**src/rtl/moo_gcm_pkg.sv**
```systemverilog
// Shared definitions for the GCM tag sequencer: GHASH op codes, state encoding,
// latched request payload and the byte-count to 16-byte-block helper.
package moo_gcm_pkg;

  localparam int unsigned TAG_W  = 128;
  localparam int unsigned SADD_W = 16;
  localparam int unsigned SMSG_W = 32;
  localparam int unsigned TLEN_W = 5;
  localparam int unsigned AADC_W = 13;
  localparam int unsigned MSGC_W = 29;
  localparam int unsigned OP_W   = 2;

  localparam logic [OP_W-1:0] GHASH_WRD   = 2'b00;
  localparam logic [OP_W-1:0] GHASH_ENC   = 2'b01;
  localparam logic [OP_W-1:0] GHASH_NNC_F = 2'b10;
  localparam logic [OP_W-1:0] GHASH_GCM_F = 2'b11;

  typedef enum logic [2:0] {
    ST_IDLE,
    ST_CLR,
    ST_AAD,
    ST_MSG,
    ST_LEN,
    ST_FIN,
    ST_DONE
  } gcm_state_e;

  typedef struct packed {
    logic              decrypt;
    logic [TLEN_W-1:0] tag_len;
    logic [TAG_W-1:0]  tag_in;
  } gcm_req_t;

  // Number of 16-byte blocks needed to cover a byte count (partial block rounds up).
  function automatic logic [MSGC_W-1:0] ceil_blocks(input logic [SMSG_W-1:0] bytes);
    return MSGC_W'(bytes >> 4) + MSGC_W'(|bytes[3:0]);
  endfunction

endpackage

```
**src/rtl/moo_tag_cmp.sv**
```systemverilog
// Masked comparison of two 128-bit tags over the leading tag_len bytes
// (lengths outside 4..16 compare all 16 bytes).
module moo_tag_cmp
  import moo_gcm_pkg::*;
(
  input  logic [TAG_W-1:0]  tag_a_i,
  input  logic [TAG_W-1:0]  tag_b_i,
  input  logic [TLEN_W-1:0] tag_len_i,
  output logic              match_c_o
);

  logic [TLEN_W-1:0] len_eff;
  logic [7:0]        shamt;
  logic [TAG_W-1:0]  mask;

  always_comb begin
    len_eff = tag_len_i;
    if ((tag_len_i < TLEN_W'(4)) || (tag_len_i > TLEN_W'(16))) begin
      len_eff = TLEN_W'(16);
    end
    shamt     = {len_eff, 3'b000};
    mask      = ~({TAG_W{1'b1}} >> shamt);
    match_c_o = (((tag_a_i ^ tag_b_i) & mask) == '0);
  end

endmodule

```
**src/rtl/moo_gcm_seq.sv**
```systemverilog
// GCM authentication sequencer: clears GHASH, feeds AAD, ciphertext and length
// blocks, then forms the tag as ghash ^ E(K,J0) and verifies it on decrypt.
module moo_gcm_seq
  import moo_gcm_pkg::*;
(
  input  logic              clk,
  input  logic              rst_n,
  input  logic              clr_core,
  input  logic              start,
  input  logic              decrypt,
  input  logic [SADD_W-1:0] size_add,
  input  logic [SMSG_W-1:0] size_msg,
  input  logic [TLEN_W-1:0] tag_len,
  input  logic [TAG_W-1:0]  tag_in,
  input  logic [TAG_W-1:0]  ekj0,
  input  logic              blk_vld,
  output logic              blk_ack,
  output logic [OP_W-1:0]   ghash_op,
  output logic              ghash_en,
  output logic              ghash_clr,
  output logic              msg_done,
  input  logic              ghash_rdy,
  input  logic [TAG_W-1:0]  ghash,
  output logic              busy,
  output logic              done,
  output logic [TAG_W-1:0]  tag_out,
  output logic              auth_ok,
  output logic              auth_fail
);

  gcm_state_e        state_q, state_d;
  logic [AADC_W-1:0] aad_left_q, aad_left_d;
  logic [MSGC_W-1:0] msg_left_q, msg_left_d;
  gcm_req_t          req_q, req_d;
  logic [TAG_W-1:0]  tag_q, tag_d;
  logic              ok_q, ok_d;
  logic              fail_q, fail_d;
  logic              done_q, done_d;

  logic [TAG_W-1:0]  tag_calc;
  logic              tag_match;

  assign tag_calc = ghash ^ ekj0;

  moo_tag_cmp u_tag_cmp (
    .tag_a_i   (tag_calc),
    .tag_b_i   (req_q.tag_in),
    .tag_len_i (req_q.tag_len),
    .match_c_o (tag_match)
  );

  always_ff @(posedge clk or negedge rst_n) begin
    if (!rst_n) begin
      state_q    <= ST_IDLE;
      aad_left_q <= '0;
      msg_left_q <= '0;
      req_q      <= '0;
      tag_q      <= '0;
      ok_q       <= 1'b0;
      fail_q     <= 1'b0;
      done_q     <= 1'b0;
    end else begin
      state_q    <= state_d;
      aad_left_q <= aad_left_d;
      msg_left_q <= msg_left_d;
      req_q      <= req_d;
      tag_q      <= tag_d;
      ok_q       <= ok_d;
      fail_q     <= fail_d;
      done_q     <= done_d;
    end
  end

  // Next-state and GHASH command decode; clr_core overrides every state.
  always_comb begin
    state_d    = state_q;
    aad_left_d = aad_left_q;
    msg_left_d = msg_left_q;
    req_d      = req_q;
    tag_d      = tag_q;
    ok_d       = ok_q;
    fail_d     = fail_q;
    done_d     = 1'b0;
    ghash_op   = GHASH_WRD;
    ghash_en   = 1'b0;
    ghash_clr  = 1'b0;
    msg_done   = 1'b0;
    blk_ack    = 1'b0;

    if (clr_core) begin
      state_d = ST_IDLE;
      tag_d   = '0;
      ok_d    = 1'b0;
      fail_d  = 1'b0;
    end else begin
      unique case (state_q)
        ST_IDLE: begin
          if (start) begin
            req_d.decrypt = decrypt;
            req_d.tag_len = tag_len;
            req_d.tag_in  = tag_in;
            aad_left_d    = AADC_W'(ceil_blocks(SMSG_W'(size_add)));
            msg_left_d    = ceil_blocks(size_msg);
            ok_d          = 1'b0;
            fail_d        = 1'b0;
            state_d       = ST_CLR;
          end
        end
        ST_CLR: begin
          ghash_clr = 1'b1;
          if (aad_left_q != '0)      state_d = ST_AAD;
          else if (msg_left_q != '0) state_d = ST_MSG;
          else                       state_d = ST_LEN;
        end
        ST_AAD: begin
          ghash_op = GHASH_WRD;
          ghash_en = blk_vld & ghash_rdy;
          blk_ack  = ghash_en;
          if (ghash_en) begin
            aad_left_d = aad_left_q - AADC_W'(1);
            if (aad_left_q == AADC_W'(1)) begin
              state_d = (msg_left_q != '0) ? ST_MSG : ST_LEN;
            end
          end
        end
        ST_MSG: begin
          ghash_op = GHASH_ENC;
          msg_done = (msg_left_q == MSGC_W'(1));
          ghash_en = blk_vld & ghash_rdy;
          blk_ack  = ghash_en;
          if (ghash_en) begin
            msg_left_d = msg_left_q - MSGC_W'(1);
            if (msg_left_q == MSGC_W'(1)) state_d = ST_LEN;
          end
        end
        ST_LEN: begin
          ghash_op = GHASH_GCM_F;
          ghash_en = ghash_rdy;
          if (ghash_rdy) state_d = ST_FIN;
        end
        ST_FIN: begin
          if (ghash_rdy) begin
            tag_d = tag_calc;
            if (req_q.decrypt) begin
              ok_d   = tag_match;
              fail_d = ~tag_match;
            end
            done_d  = 1'b1;
            state_d = ST_DONE;
          end
        end
        ST_DONE: begin
          state_d = ST_IDLE;
        end
        default: begin
          state_d = ST_IDLE;
        end
      endcase
    end
  end

  assign busy      = (state_q != ST_IDLE);
  assign done      = done_q;
  assign tag_out   = tag_q;
  assign auth_ok   = ok_q;
  assign auth_fail = fail_q;

endmodule
```
**config.mk**
```make
export PLATFORM = asap7
export DESIGN_NAME = moo_gcm_seq
export DESIGN_NICKNAME = d
export VERILOG_FILES = /design/src/rtl/moo_gcm_pkg.sv /design/src/rtl/moo_tag_cmp.sv /design/src/rtl/moo_gcm_seq.sv
export SDC_FILE = /design/constraint.sdc
export NUM_CORES = 1
export LEC_CHECK = 0
export BUFFER_PORTS_ARGS = -buffer_cell BUFx2_ASAP7_75t_R
export CAP_MARGIN = 15
export CORE_MARGIN = 2.5
export CORE_UTILIZATION = 37
export CORNER = WC
export CTS_CLUSTER_DIAMETER = 40
export CTS_CLUSTER_SIZE = 28
export DETAILED_ROUTE_END_ITERATION = 16
export SYNTH_ARGS = -nofsm -noshare
export SYNTH_HDL_FRONTEND = slang
export SYNTH_HIERARCHICAL = 1
export SYNTH_MINIMUM_KEEP_SIZE = 0
export SYNTH_SLANG_ARGS = --single-unit
```
**constraint.sdc**
```tcl
# times in ps, capacitances in fF
create_clock -name clk -period 550 [get_ports clk]
set_input_delay 55 -clock clk [delete_from_list [all_inputs] [get_ports clk]]
set_output_delay 55 -clock clk [all_outputs]
set_load 2 [all_outputs]
```
==> Yosys cells after proc, flatten, opt, wreduce, memory -nomap -nowiden <==
Cells that the tools add are included.
{ "word_totals": {"inputBits": 444, "ff_bits": 310} }
{ "op_classes": {"n_addsub": 4, "n_eq_ne": 18, "bitwise": 7, "reduce_logical": 20, "magnitude_cmp": 2, "muxes": 43, "shifts": 1} }
{ "op_table": {"columns": ["cell", "n"], "rows": [
  ["128-bit 2-to-1 mux", 3],
  ["128-bit bitwise XOR", 2],
  ["128-bit AND", 1],
  ["128-bit logical NOT", 1],
  ["128-bit NOT", 1],
  ["128-bit by 8-bit right shift with 128-bit output (first input constant)", 1],
  ["29-bit 2-to-1 mux", 2],
  ["29-bit one-hot mux with 2 select lines", 1],
  ["3-bit 2-to-1 mux", 10],
  ["28-bit by 1-bit adder with 29-bit output", 1],
  ["29-bit by 1-bit == test with 1-bit output (second input constant)", 1],
  ["29-bit nonzero test", 1],
  ["29-bit by 1-bit subtractor with 29-bit output (second input constant)", 1],
  ["13-bit 2-to-1 mux", 2],
  ["13-bit one-hot mux with 2 select lines", 1],
  ["3-bit != test (second input constant)", 8],
  ["3-bit one-hot mux with 6 select lines", 1],
  ["1-bit 2-to-1 mux", 17],
  ["12-bit by 1-bit adder with 13-bit output", 1],
  ["13-bit by 1-bit == test with 1-bit output (second input constant)", 1],
  ["13-bit nonzero test", 1],
  ["13-bit by 1-bit subtractor with 13-bit output (second input constant)", 1],
  ["4-bit AND reduction", 3],
  ["2-bit nonzero test", 4],
  ["20 further kinds", 29]
]} }

==> Logic depth before layout (Yosys ltp) <==
Gate-level depths: netlist of run 1.
{ "depth": {"ltp_word": 12, "ltp_mapped": 10, "depth_no_buf": 10} }

==> Modules after synthesis <==
Netlist of run 1, hierarchy kept.
{ "by_module_without_submodules": {"columns": ["mod", "instances", "cells_each", "area_each_um2"], "rows": [
  ["moo_gcm_seq", 1, 1732, 247.146],
  ["moo_tag_cmp", 1, 186, 26.594]
]} }

==> Worst setup path after synthesis of run 1 <==
Ideal clock, no wire load.
{ "synth_path": {"path_type": "flip-flop to flip-flop", "start": "reg req_q[120] (netlist bit)", "end": "reg ok_q, in the netlist auth_ok", "stages_incl_launch_ff": 11, "t_arrival_ps": 500.2, "n_path_buf": 0, "required_ps": 511.5, "slack_ps": 11.3, "synth_period_minus_slack_ps": 538.7, "cell_sequence": "DFFASRHQNx1 INVx1 XOR2x2 OR4x1 OR5x1 OR4x1 OR4x1 AOI211x1 INVx1 OR5x1 OAI21x1"} }
{ "synth_between": {"elab_chain_cells": 7} }
{ "synth_lines": {"columns": ["item", "line", "source"], "rows": [
  ["from (decl)", "moo_gcm_seq.sv:34", "gcm_req_t req_q, req_d;"],
  ["from (signal assigned)", "moo_gcm_seq.sv:66", "req_q <= req_d;"],
  ["128-bit bitwise XOR", "moo_tag_cmp.sv:23", "match_c_o = (((tag_a_i ^ tag_b_i) & mask) == '0);"],
  ["128-bit AND", "moo_tag_cmp.sv:23", null],
  ["128-bit logical NOT", "moo_tag_cmp.sv:23", null],
  ["net tag_match", "moo_gcm_seq.sv:41", "logic tag_match;"],
  ["1-bit 2-to-1 mux", "moo_gcm_seq.sv:144", "if (req_q.decrypt) begin"],
  ["1-bit 2-to-1 mux", "moo_gcm_seq.sv:142", "if (ghash_rdy) begin"],
  ["1-bit one-hot mux with 2 select lines", "moo_gcm_seq.sv:96", "unique case (state_q)"],
  ["1-bit 2-to-1 mux", "moo_gcm_seq.sv:90", "if (clr_core) begin"],
  ["to (signal assigned)", "moo_gcm_seq.sv:68", "ok_q <= ok_d;"],
  ["to (decl)", "moo_gcm_seq.sv:36", "logic ok_q, ok_d;"]
]} }
The timed path passes the listed nets, and every way through them passes these cells. The select of a mux whose other input is x is not followed.
A chain may end at the register's enable or synchronous reset.

==> Worst setup path after layout of run 1 <==
{ "layout_path": {"start": "reg req_q[21] (netlist bit)", "end": "reg ok_q, in the netlist auth_ok"} }
The elaborated chain is that of the path after synthesis.

==> flow_summary.toml, run 1 <==
[cts]
clkLatencyLatePin_ps = 123
clock_path_buffers = 3
htreeDepth = 1
cts-root-buf = "BUFx8"
cts_sinks = 310
cts_tree = "built"
clkTransAtPathRegs_ps = 28
cts_buffers = 15

[timing]
drv_slew = 0
period_share_pct = 105
setup_viol = 2
skew_ps = 11.8
setup_ws_ps = -29.4
final_hold_viol_count = 0
tightestPinTransition_ps = 266
fin_crit_ps = 579
clock.fmax_mhz = 1730
slew_headroom_pct = 16.9
rsz0062_at_grt = "yes"

[power_and_ir_drop]
ir_drop_uv = 2900
p_total_mw = 2.00
power.leakage_nw = 3740
power.density_nw_per_um2 = 5460

[layout]
fin_cells = 3383
drive_gt1_share_pct = 48.9
num_antenna_cells = 0
final_cell_mix = "BUFx2 (1093), DFFASRHQNx1 (310), TIEHIx1 (310)"
stdcell_area_sq_um = 366
area_growth_pct = 33.8
nFillCells = 3582
layout_commonest_cell = "BUFx2"
final_nets = 3580
postLayoutCoreUtil_pct = 50.6

[floorplanning]
die_x_um = 32.2
pin_count = 582
core_sq_um = 725
die_h_um = 32.2
initial_utilization_pct = 37.8
fp.dieArea_sq_um = 1040
num_rows = 99

[yosys]
netlist_area_sq_um = 274
synth-async-reset-ratio_pct = 100
ys_warn_count = 33
ys_seq_elements = 310
syn_inst = 1918
avgSynthCellArea_sq_um = 0.143
synthFlopType = "DFFASRHQNx1"
synth_top_area_share_pct = 42.9
yosysSeqAreaShare_pct = 42.9
synth_top_area_cell = "DFFASRHQNx1"
yosys-top-cells-area = "DFFASRHQNx1 (43%), XOR2x2 (16%), BUFx2 (6.1%)"
yosysUniqueCellTypes = 41

[status]
violations = "setup timing"
status = "finished with violations"

[global_routing]
grt_pass1_vias = 21558
grt_overflow = 0
grt_pass1_wl_um = 13200
grt_max_degree = 69
gr-usage-all-layers_pct = 10.1

[min_path]
hp-class = "in2async"

[worst_setup_path]
cp.arrival_ps = 667
critPathLaunchType = "flip-flop"
crit_slowest_cell = "DFFASRHQNx1"
cp_data_required_time_ps = 638
cp_cell_sequence = "INVx1 > XOR2x2 > OR4x1 > OR5x1 > AO32x1 > OR4x1 > AOI211x1 > INVx1 > OR5x1 > OAI21x1"
critical_path_class = "reg2reg"
end_kind = "flip-flop"
critical_path.max_stage_delay_ps = 92
crit_fanout = 2

[job]
max_cap_viol_count = 0

[drt]
via_per_inst = 7.13
route.antenna.remaining_nets = 0
route.detailed.drc = 0
wire_per_inst_um = 2.76
wl_um = 9350
drt_iter0_markers = 599
drt_pre_antenna_iters = 4
vias = 24137

[placement]
dp.cells = 2912
dp_hpwl_um = 6980
placed_cell_area_sq_um = 328
gp_congestion = 0.561
port_buffers = 581
==> synthesized netlist by cell type (2+ instances only) <==
master and count:
OAI22x1 5, AO32x1 133, AO22x1 3, AOI21x1 17, AO21x1 182, OA22x2 2
BUFx4f 3, INVx2 4, OAI21x1 14, XOR2x2 275, DFFASRHQNx1 310, AND4x2 8
AND4x1 35, OR4x1 26, XNOR2x2 18, NOR2x1 13, OA21x2 26, OA211x2 11
AOI221x1 2, AND2x2 22, AND5x1 18, AOI211x1 3, AOI22x1 2, BUFx2 229
OR5x1 16, AND3x1 185, OR2x2 6, BUFx6f 2, BUFx3 5, AO221x1 10
OR3x1 12, INVx1 287, NAND2x1 26
==> layer usage <==
layer | vias up | GRT usage, % | routed length (um)
M3 | 2120 | 18.7 | 4060
M7 | - | 0 | 0
M5 | 2 | 3.46 | 572
M2 | 13173 | 23.0 | 3220
M1 | 8516 | - | -
M4 | 326 | 4.80 | 1490
M6 | 0 | 0 | 0
==> through the flow <==
stage	setup slack (ps)	setup TNS, ps	hold slack [ps]
floorplan	11.3	0	26.8
global placement	-63.2	-81.5	83.3
detailed placement	-66.4	-87.1	84.1
CTS	-38.6	-66.0	0.0835
global route	-46.1	-77.9	0.0556
finish	-29.4	-44.5	0.213
==> final timing paths <==
kind / endpoint / start / depth (start not counted) / slack (ps)
worst min-delay path: tag_out[15]$_DFFE_PN0P_ / rst_n / 3 / 0.2
worst min register to register: msg_left_q[7]$_DFFE_PN0P_ / msg_left_q[7]$_DFFE_PN0P_ / 1 / 85
worst max-delay path: auth_ok$_DFFE_PN0P_ / req_q[21]$_DFFE_PN0P_ / 10 / -29
worst max register to register: auth_ok$_DFFE_PN0P_ / req_q[21]$_DFFE_PN0P_ / 10 / -29
max in group asynchronous: msg_left_q[8]$_DFFE_PN0P_ / rst_n / 3 / 442
min in group clk: tag_out[3]$_DFFE_PN0P_ / ghash[3] / 3 / 2
==> critical path: cells and delay by family (launching register included) <==
kind,cells,cell delay [ps]
and+or+nand+nor,4,256
AOI/OAI and AO/OA,3,103
DFF,1,92
buffers and inverters,2,47
xor gates and xnor gates,1,44
==> repair_timing <==
item	in CTS	in global routing
hold buffers	394	40
pin swaps	9	8
endpoints found under the hold margin	326	36
setup buffers	14	8
setup endpoints to repair	6	4
==> registers in the layout, summed over array words and instances, names as in the netlist <==
register and count:
msg_left_q 29, tag_out 128, req_q 134, auth_ok 1, auth_fail 1, done 1, aad_left_q 13, state_q 3
==> cell families (layout without fill, tap and decap cells) <==
logic type | Yosys count | count (layout) | share of synthesized area, %
flops | 310 | 310 | 42.9
xor+xnor | 294 | 294 | 17.2
simple gates | 371 | 371 | 12.8
compound gates | 412 | 412 | 15.9
buf+inv | 530 | 1438 | 11.2
other cells | 1 | 310 | 0.0160
==> power by group <==
part,internal [mW],switching [mW],total [mW]
Combinational,0.540,0.451,0.994
Clock,0.136,0.177,0.313
Sequential,0.626,0.0662,0.692
Total,1.30,0.694,2.00
==> cell type report <==
type / instances / area, sq um / area share (%)
Timing Repair Buffer: 1131 / 84.5 / 23.1
Tie cell: 310 / 13.6 / 3.70
Tap cell: 248 / 7.23 / 1.97
Clock inverter: 1 / 0.554 / 0.151
Multi-Input combinational cell: 1077 / 126 / 34.3
Clock buffer: 15 / 4.37 / 1.19
Sequential cell: 310 / 118 / 32.1
Inverter: 291 / 12.9 / 3.53
(Power assumes the default switching activity.)
==> run 2: changes to the inputs <==
--- a/config.mk
+++ b/config.mk
@@ -5,6 +5,7 @@
 export SDC_FILE = /design/constraint.sdc
 export NUM_CORES = 1
 export LEC_CHECK = 0
+export ABC_AREA = 1
 export BUFFER_PORTS_ARGS = -buffer_cell BUFx2_ASAP7_75t_R
 export CAP_MARGIN = 15
 export CORE_MARGIN = 2.5
==> run 2 against run 1 <==
The run now ends clean. Wire length fell by 0.11%. First-iteration DRC count fell by 20%. Sequential cell count did not move. Die area rose by 7.3%. Critical path type is now reg2out.
==> flow_summary.toml, run 2 <==
[floorplanning]
fp.dieArea_sq_um = 1110
core_sq_um = 795
num_rows = 104
die_h_um = 33.4
initial_utilization_pct = 37.4
pin_count = 582
die_x_um = 33.4

[yosys]
yosysUniqueCellTypes = 33
ys_warn_count = 33
ys_seq_elements = 310
synth_most_common_cell = "INVx1"
synthFlopType = "DFFASRHQNx1"
synth_top_area_share_pct = 39.5
netlist_area_sq_um = 297
synthTopCellsByCount = "INVx1 (359), DFFASRHQNx1 (310), NOR2x1 (273)"
yosys-top-cells-area = "DFFASRHQNx1 (40%), XOR2x2 (12%), NOR2x1 (8.0%)"
synth_top_area_cell = "DFFASRHQNx1"
avgSynthCellArea_sq_um = 0.134
synth-async-reset-ratio_pct = 100
syn_inst = 2226
yosysSeqAreaShare_pct = 39.5

[power_and_ir_drop]
power.density_nw_per_um2 = 5660
ir_drop_uv = 2440
switching_share_pct = 38.3
clkPwrFrac_pct = 14.2
power.leakage_nw = 3880
p_int_mw = 1.37
pwr-share-comb_pct = 51.8
seqPwrFrac_pct = 34.0
p_switching_mw = 0.854

[worst_setup_path]
critPathLaunchType = "flip-flop"
cp.arrival_ps = 472
crit_fanout = 36
reg2regPathDepth = 8
critical_path_class = "reg2out"
cp_data_required_time_ps = 495
end_kind = "output pin"

[timing]
period_share_pct = 95.9
tightestPinTransition_ps = 254
skew_ps = 13.4
final_hold_viol_count = 0
setup_viol = 0
drv_slew = 0
clock.fmax_mhz = 1900
fin_crit_ps = 527
slew_headroom_pct = 20.7

[drt]
drt_iter0_markers = 479
route.antenna.remaining_nets = 0
wire_per_inst_um = 2.48
vias = 24768
m3_length_um = 4310
route.detailed.drc = 0
via_per_inst = 6.57
m4RoutedLength_um = 1160
wl_m2_um = 3190
wl_um = 9340
drt_pre_antenna_iters = 4

[placement]
port_buffers = 581
gp_congestion = 0.606
placed_cell_area_sq_um = 348
dp_hpwl_um = 7270

[layout]
layout_commonest_cell = "BUFx2"
area_growth_pct = 32.5
final_cell_mix = "BUFx2 (1149), INVx1 (356), DFFASRHQNx1 (310), TIEHIx1 (310), NOR2x1 (270)"
stdcell_area_sq_um = 394
postLayoutCoreUtil_pct = 49.6
regMostFlops = "req_q"
final_nets = 3952
largest_reg_flops = 134
num_antenna_cells = 0
drive_gt1_share_pct = 44.6

[global_routing]
grt_pass1_wl_um = 13600
grt_max_degree = 61
grt_overflow = 0
gr-usage-all-layers_pct = 9.67
grt_pass1_vias = 23056

[cts]
clock_path_buffers = 3
clkLatencyLatePin_ps = 126
cts-root-buf = "BUFx8"
cts_sinks = 310
clkTransAtPathRegs_ps = 30
cts_tree = "built"
cts_buffers = 15
htreeDepth = 1

[status]
status = "completed"

[min_path]
hp-class = "in2reg"
holdPathStages = 4

[job]
max_cap_viol_count = 0
==> run 2: changes by cell type after synthesis, sizes merged, moves of 17 or more <==
cell	previous run	this run
NOR2	13	278
INV	291	365
AOI21	17	55
BUF	239	219
OAI21	14	52
XOR2	276	219
AND5	18	1
AND2	22	57
AND4	43	8
XNOR2	18	42
AND3	186	36
OR4	27	0
NAND3	2	20
NAND2	26	174
==> run 2: power groups by stage <==
| stage | combinational, mW | sequential [mW] | clock [mW] |
|---|---|---|---|
| 6_report | 1.15 | 0.759 | 0.318 |
| 2_1_floorplan | 0.914 | 0.761 | 0 |
| 3_3_place_gp | 1.05 | 0.774 | 0 |
| 4_1_cts | 1.14 | 0.761 | 0.324 |
| 5_1_grt | 1.22 | 0.769 | 0.339 |
| 3_5_place_dp | 1.06 | 0.777 | 0 |
==> run 2: kinds of logic after synthesis <==
group | count (synthesis) | share of synthesized area (%)
compound gates | 468 | 16.6
flops | 310 | 39.5
simple gates | 602 | 18.7
other cells | 1 | 0.0147
buf+inv | 584 | 11.1
xor+xnor | 261 | 14.1
==> run 2: area by class of cell <==
type	count	area, sq um
Fill cell	4038	400
Multi-Input combinational cell	1331	147
Sequential cell	310	118
Timing Repair Buffer	1175	87.0
Inverter	365	16.1
Tie cell	310	13.6
Tap cell	261	7.61
Clock buffer	15	4.37
Clock inverter	2	0.700
==> run 2: final timing paths <==
| path | slack, ps | end | start |
|---|---|---|---|
| min reg2reg | 91 | aad_left_q[5]$_DFFE_PN0P_ | aad_left_q[5]$_DFFE_PN0P_ |
| max reg2reg | 50 | req_q[71]$_DFFE_PN0P_ | state_q[0]$_DFFE_PN0P_ |
| min | 7 | msg_left_q[11]$_DFFE_PN0P_ | size_msg[15] |
| min in group asynchronous | 7 | aad_left_q[9]$_DFFE_PN0P_ | rst_n |
| max | 23 | ghash_op[0] | state_q[0]$_DFFE_PN0P_ |
| max in group asynchronous | 468 | tag_out[31]$_DFFE_PN0P_ | rst_n |
==> run 2: repair_timing <==
action | in CTS | in global routing
setup buffers | 9 | 10
pin swaps | 2 | 6
endpoints found under the hold margin | 334 | 17
setup endpoints to repair | 2 | 2
hold buffers | 515 | 19
==> run 2: critical path, stage by stage, from the launching register on <==
cell and delay, ps:
DFFASRHQNx1 104, INVx2 29, AND3x1 45, BUFx2 40, BUFx16f 43, AO21x1 39
BUFx2 32
==> run 2: per-stage QoR <==
step	worst slack [ps]	power [mW]	instances	hold WS, ps	TNS, ps
finish	22.5	2.23	3769	7.01	0
global route	-0.516	2.32	3769	0.523	-0.516
CTS	1.57	2.23	3740	0.00452	0
detailed placement	55.3	1.84	3199	85.1	0
global placement	55.8	1.82	3199	85.1	0
floorplan	69.3	1.67	2535	26.8	0
==> run 2: routing by layer <==
layer  vias up  GRT usage, %
M7           -             0
M6           0             0
M5           2          4.06
M4         412          3.74
M3        1732          19.4
M2       13432          20.2
M1        9190             -
==> run 3: changes to the inputs <==
--- a/config.mk
+++ b/config.mk
@@ -8,6 +8,7 @@
 export ABC_AREA = 1
 export BUFFER_PORTS_ARGS = -buffer_cell BUFx2_ASAP7_75t_R
 export CAP_MARGIN = 15
+export CORE_ASPECT_RATIO = 1.4
 export CORE_MARGIN = 2.5
 export CORE_UTILIZATION = 37
 export CORNER = WC
==> run 3 against run 2 <==
First-iteration DRC count is 1.3% higher. Die area is 0.36% higher. Final cell count is 0.58% higher. Maximum frequency is 1.8% lower. Clock skew is 1.7 ps higher. Critical path type unchanged. Largest cell class unchanged.
==> flow_summary.toml, run 3 (same netlist as run 2, synthesis figures left out) <==
[layout]
area_growth_pct = 33.2
postLayoutCoreUtil_pct = 49.9
num_antenna_cells = 0
stdcell_area_sq_um = 396
drive_gt1_share_pct = 45.1
regMostFlops = "req_q"
final_cell_mix = "BUFx2 (1186), INVx1 (357), DFFASRHQNx1 (310), TIEHIx1 (310), NOR2x1 (271)"
largest_reg_flops = 134
layout_commonest_cell = "BUFx2"
final_nets = 3989

[power_and_ir_drop]
power.leakage_nw = 3920
p_total_mw = 2.24
ir_drop_uv = 2230
power.density_nw_per_um2 = 5650

[placement]
post-place-ws_ps = 52.1
placed_cell_area_sq_um = 349
dp_hpwl_um = 7230
port_buffers = 581
gp_congestion = 0.583

[cts]
cts_sinks = 310
clock_path_buffers = 3
cts_tree = "built"
htreeDepth = 1
clkTransAtPathRegs_ps = 30
clkLatencyLatePin_ps = 127
cts-root-buf = "BUFx8"
cts_buffers = 15

[floorplanning]
initial_utilization_pct = 37.4
die_h_um = 38.5
fp.dieArea_sq_um = 1120
pin_count = 582
die_x_um = 29.0
core_sq_um = 794
num_rows = 123

[timing]
final_hold_viol_count = 0
slew_headroom_pct = 14.8
period_share_pct = 97.6
setup_viol = 0
clock.fmax_mhz = 1860
skew_ps = 15.1
rsz0062_at_grt = "yes"
fin_crit_ps = 537
setup_ws_ps = 13.1
drv_slew = 0
tightestPinTransition_ps = 273

[worst_setup_path]
critical_path_class = "reg2out"
cp.arrival_ps = 482
critPathLaunchType = "flip-flop"
cp_data_required_time_ps = 495
cp_cell_sequence = "NAND2x1 > NOR2x1 > NAND2x1 > INVx2 > NAND3x1 > NOR2x1 > BUFx2"
crit_slowest_cell = "DFFASRHQNx1"
crit_fanout = 3
end_kind = "output pin"
critical_path.max_stage_delay_ps = 101

[min_path]
hp-class = "in2reg"

[global_routing]
grt_pass1_vias = 23278
grt_overflow = 0
grt_max_degree = 89
gr-usage-all-layers_pct = 9.54
grt_pass1_wl_um = 13500

[drt]
vias = 24679
wire_per_inst_um = 2.43
drt_pre_antenna_iters = 4
via_per_inst = 6.51
route.antenna.remaining_nets = 0
route.detailed.drc = 0
wl_um = 9200
drt_iter0_markers = 485

[status]
status = "completed"

[job]
max_cap_viol_count = 0
-- run 3: per-stage QoR --
step	hold WS, ps	setup TNS [ps]	cells
finish	6.33	0	3791
detailed placement	77.1	0	3195
global placement	72.6	0	3195
global route	0.0338	-1.17	3791
floorplan	26.8	0	2535
CTS	0.0738	0	3773
-- run 3: repair_timing --
item / CTS / global route
hold endpoints to repair: 340 / 5
setup endpoints to repair: 1 / 2
setup buffers: 12 / 13
pin swaps: 4 / 4
hold buffers: 549 / 5
-- run 3: report_power, final --
part	switching, mW	total, mW	internal [mW]
Sequential	0.120	0.760	0.639
Combinational	0.553	1.16	0.607
Clock	0.178	0.315	0.137
-- run 3: per-layer routing --
layer / track usage [%] / vias to the layer above / routed length, um
M1: - / 9264 / -
M2: 19.0 / 13324 / 2980
M3: 20.2 / 1703 / 4500
M4: 3.42 / 382 / 1090
M5: 3.76 / 6 / 627
M6: 0 / 0 / 1
M7: 0 / - / 0
-- run 3: cell type report --
cell class	count	area, sq um
sequential	310	118
timing repair buffer	1212	89.7
fill	4026	398
multi-input combinational	1331	147
tie	310	13.6
tap	246	7.17
inverter	365	16.1
clock inverter	2	0.700
clock buffer	15	4.37
-- run 3: final timing paths --
path | startpoint | to | slack [ps] | cells past startpoint
min | size_msg[18] | msg_left_q[14]$_DFFE_PN0P_ | 6 | 4
min reg2reg | msg_left_q[7]$_DFFE_PN0P_ | msg_left_q[7]$_DFFE_PN0P_ | 88 | 1
min in group asynchronous | rst_n | tag_out[67]$_DFFE_PN0P_ | 23 | 4
max in group asynchronous | rst_n | req_q[112]$_DFFE_PN0P_ | 428 | 4
max | msg_left_q[17]$_DFFE_PN0P_ | msg_done | 13 | 7
max reg2reg | state_q[1]$_DFFE_PN0P_ | msg_left_q[12]$_DFFE_PN0P_ | 27 | 9
-- run 3: critical path, delay by kind of cell, from the launching register on --
| family | cells | cell delay [ps] |
|---|---|---|
| and+or+nand+nor | 5 | 184 |
| DFF | 1 | 101 |
| buffers and inverters | 2 | 69 |
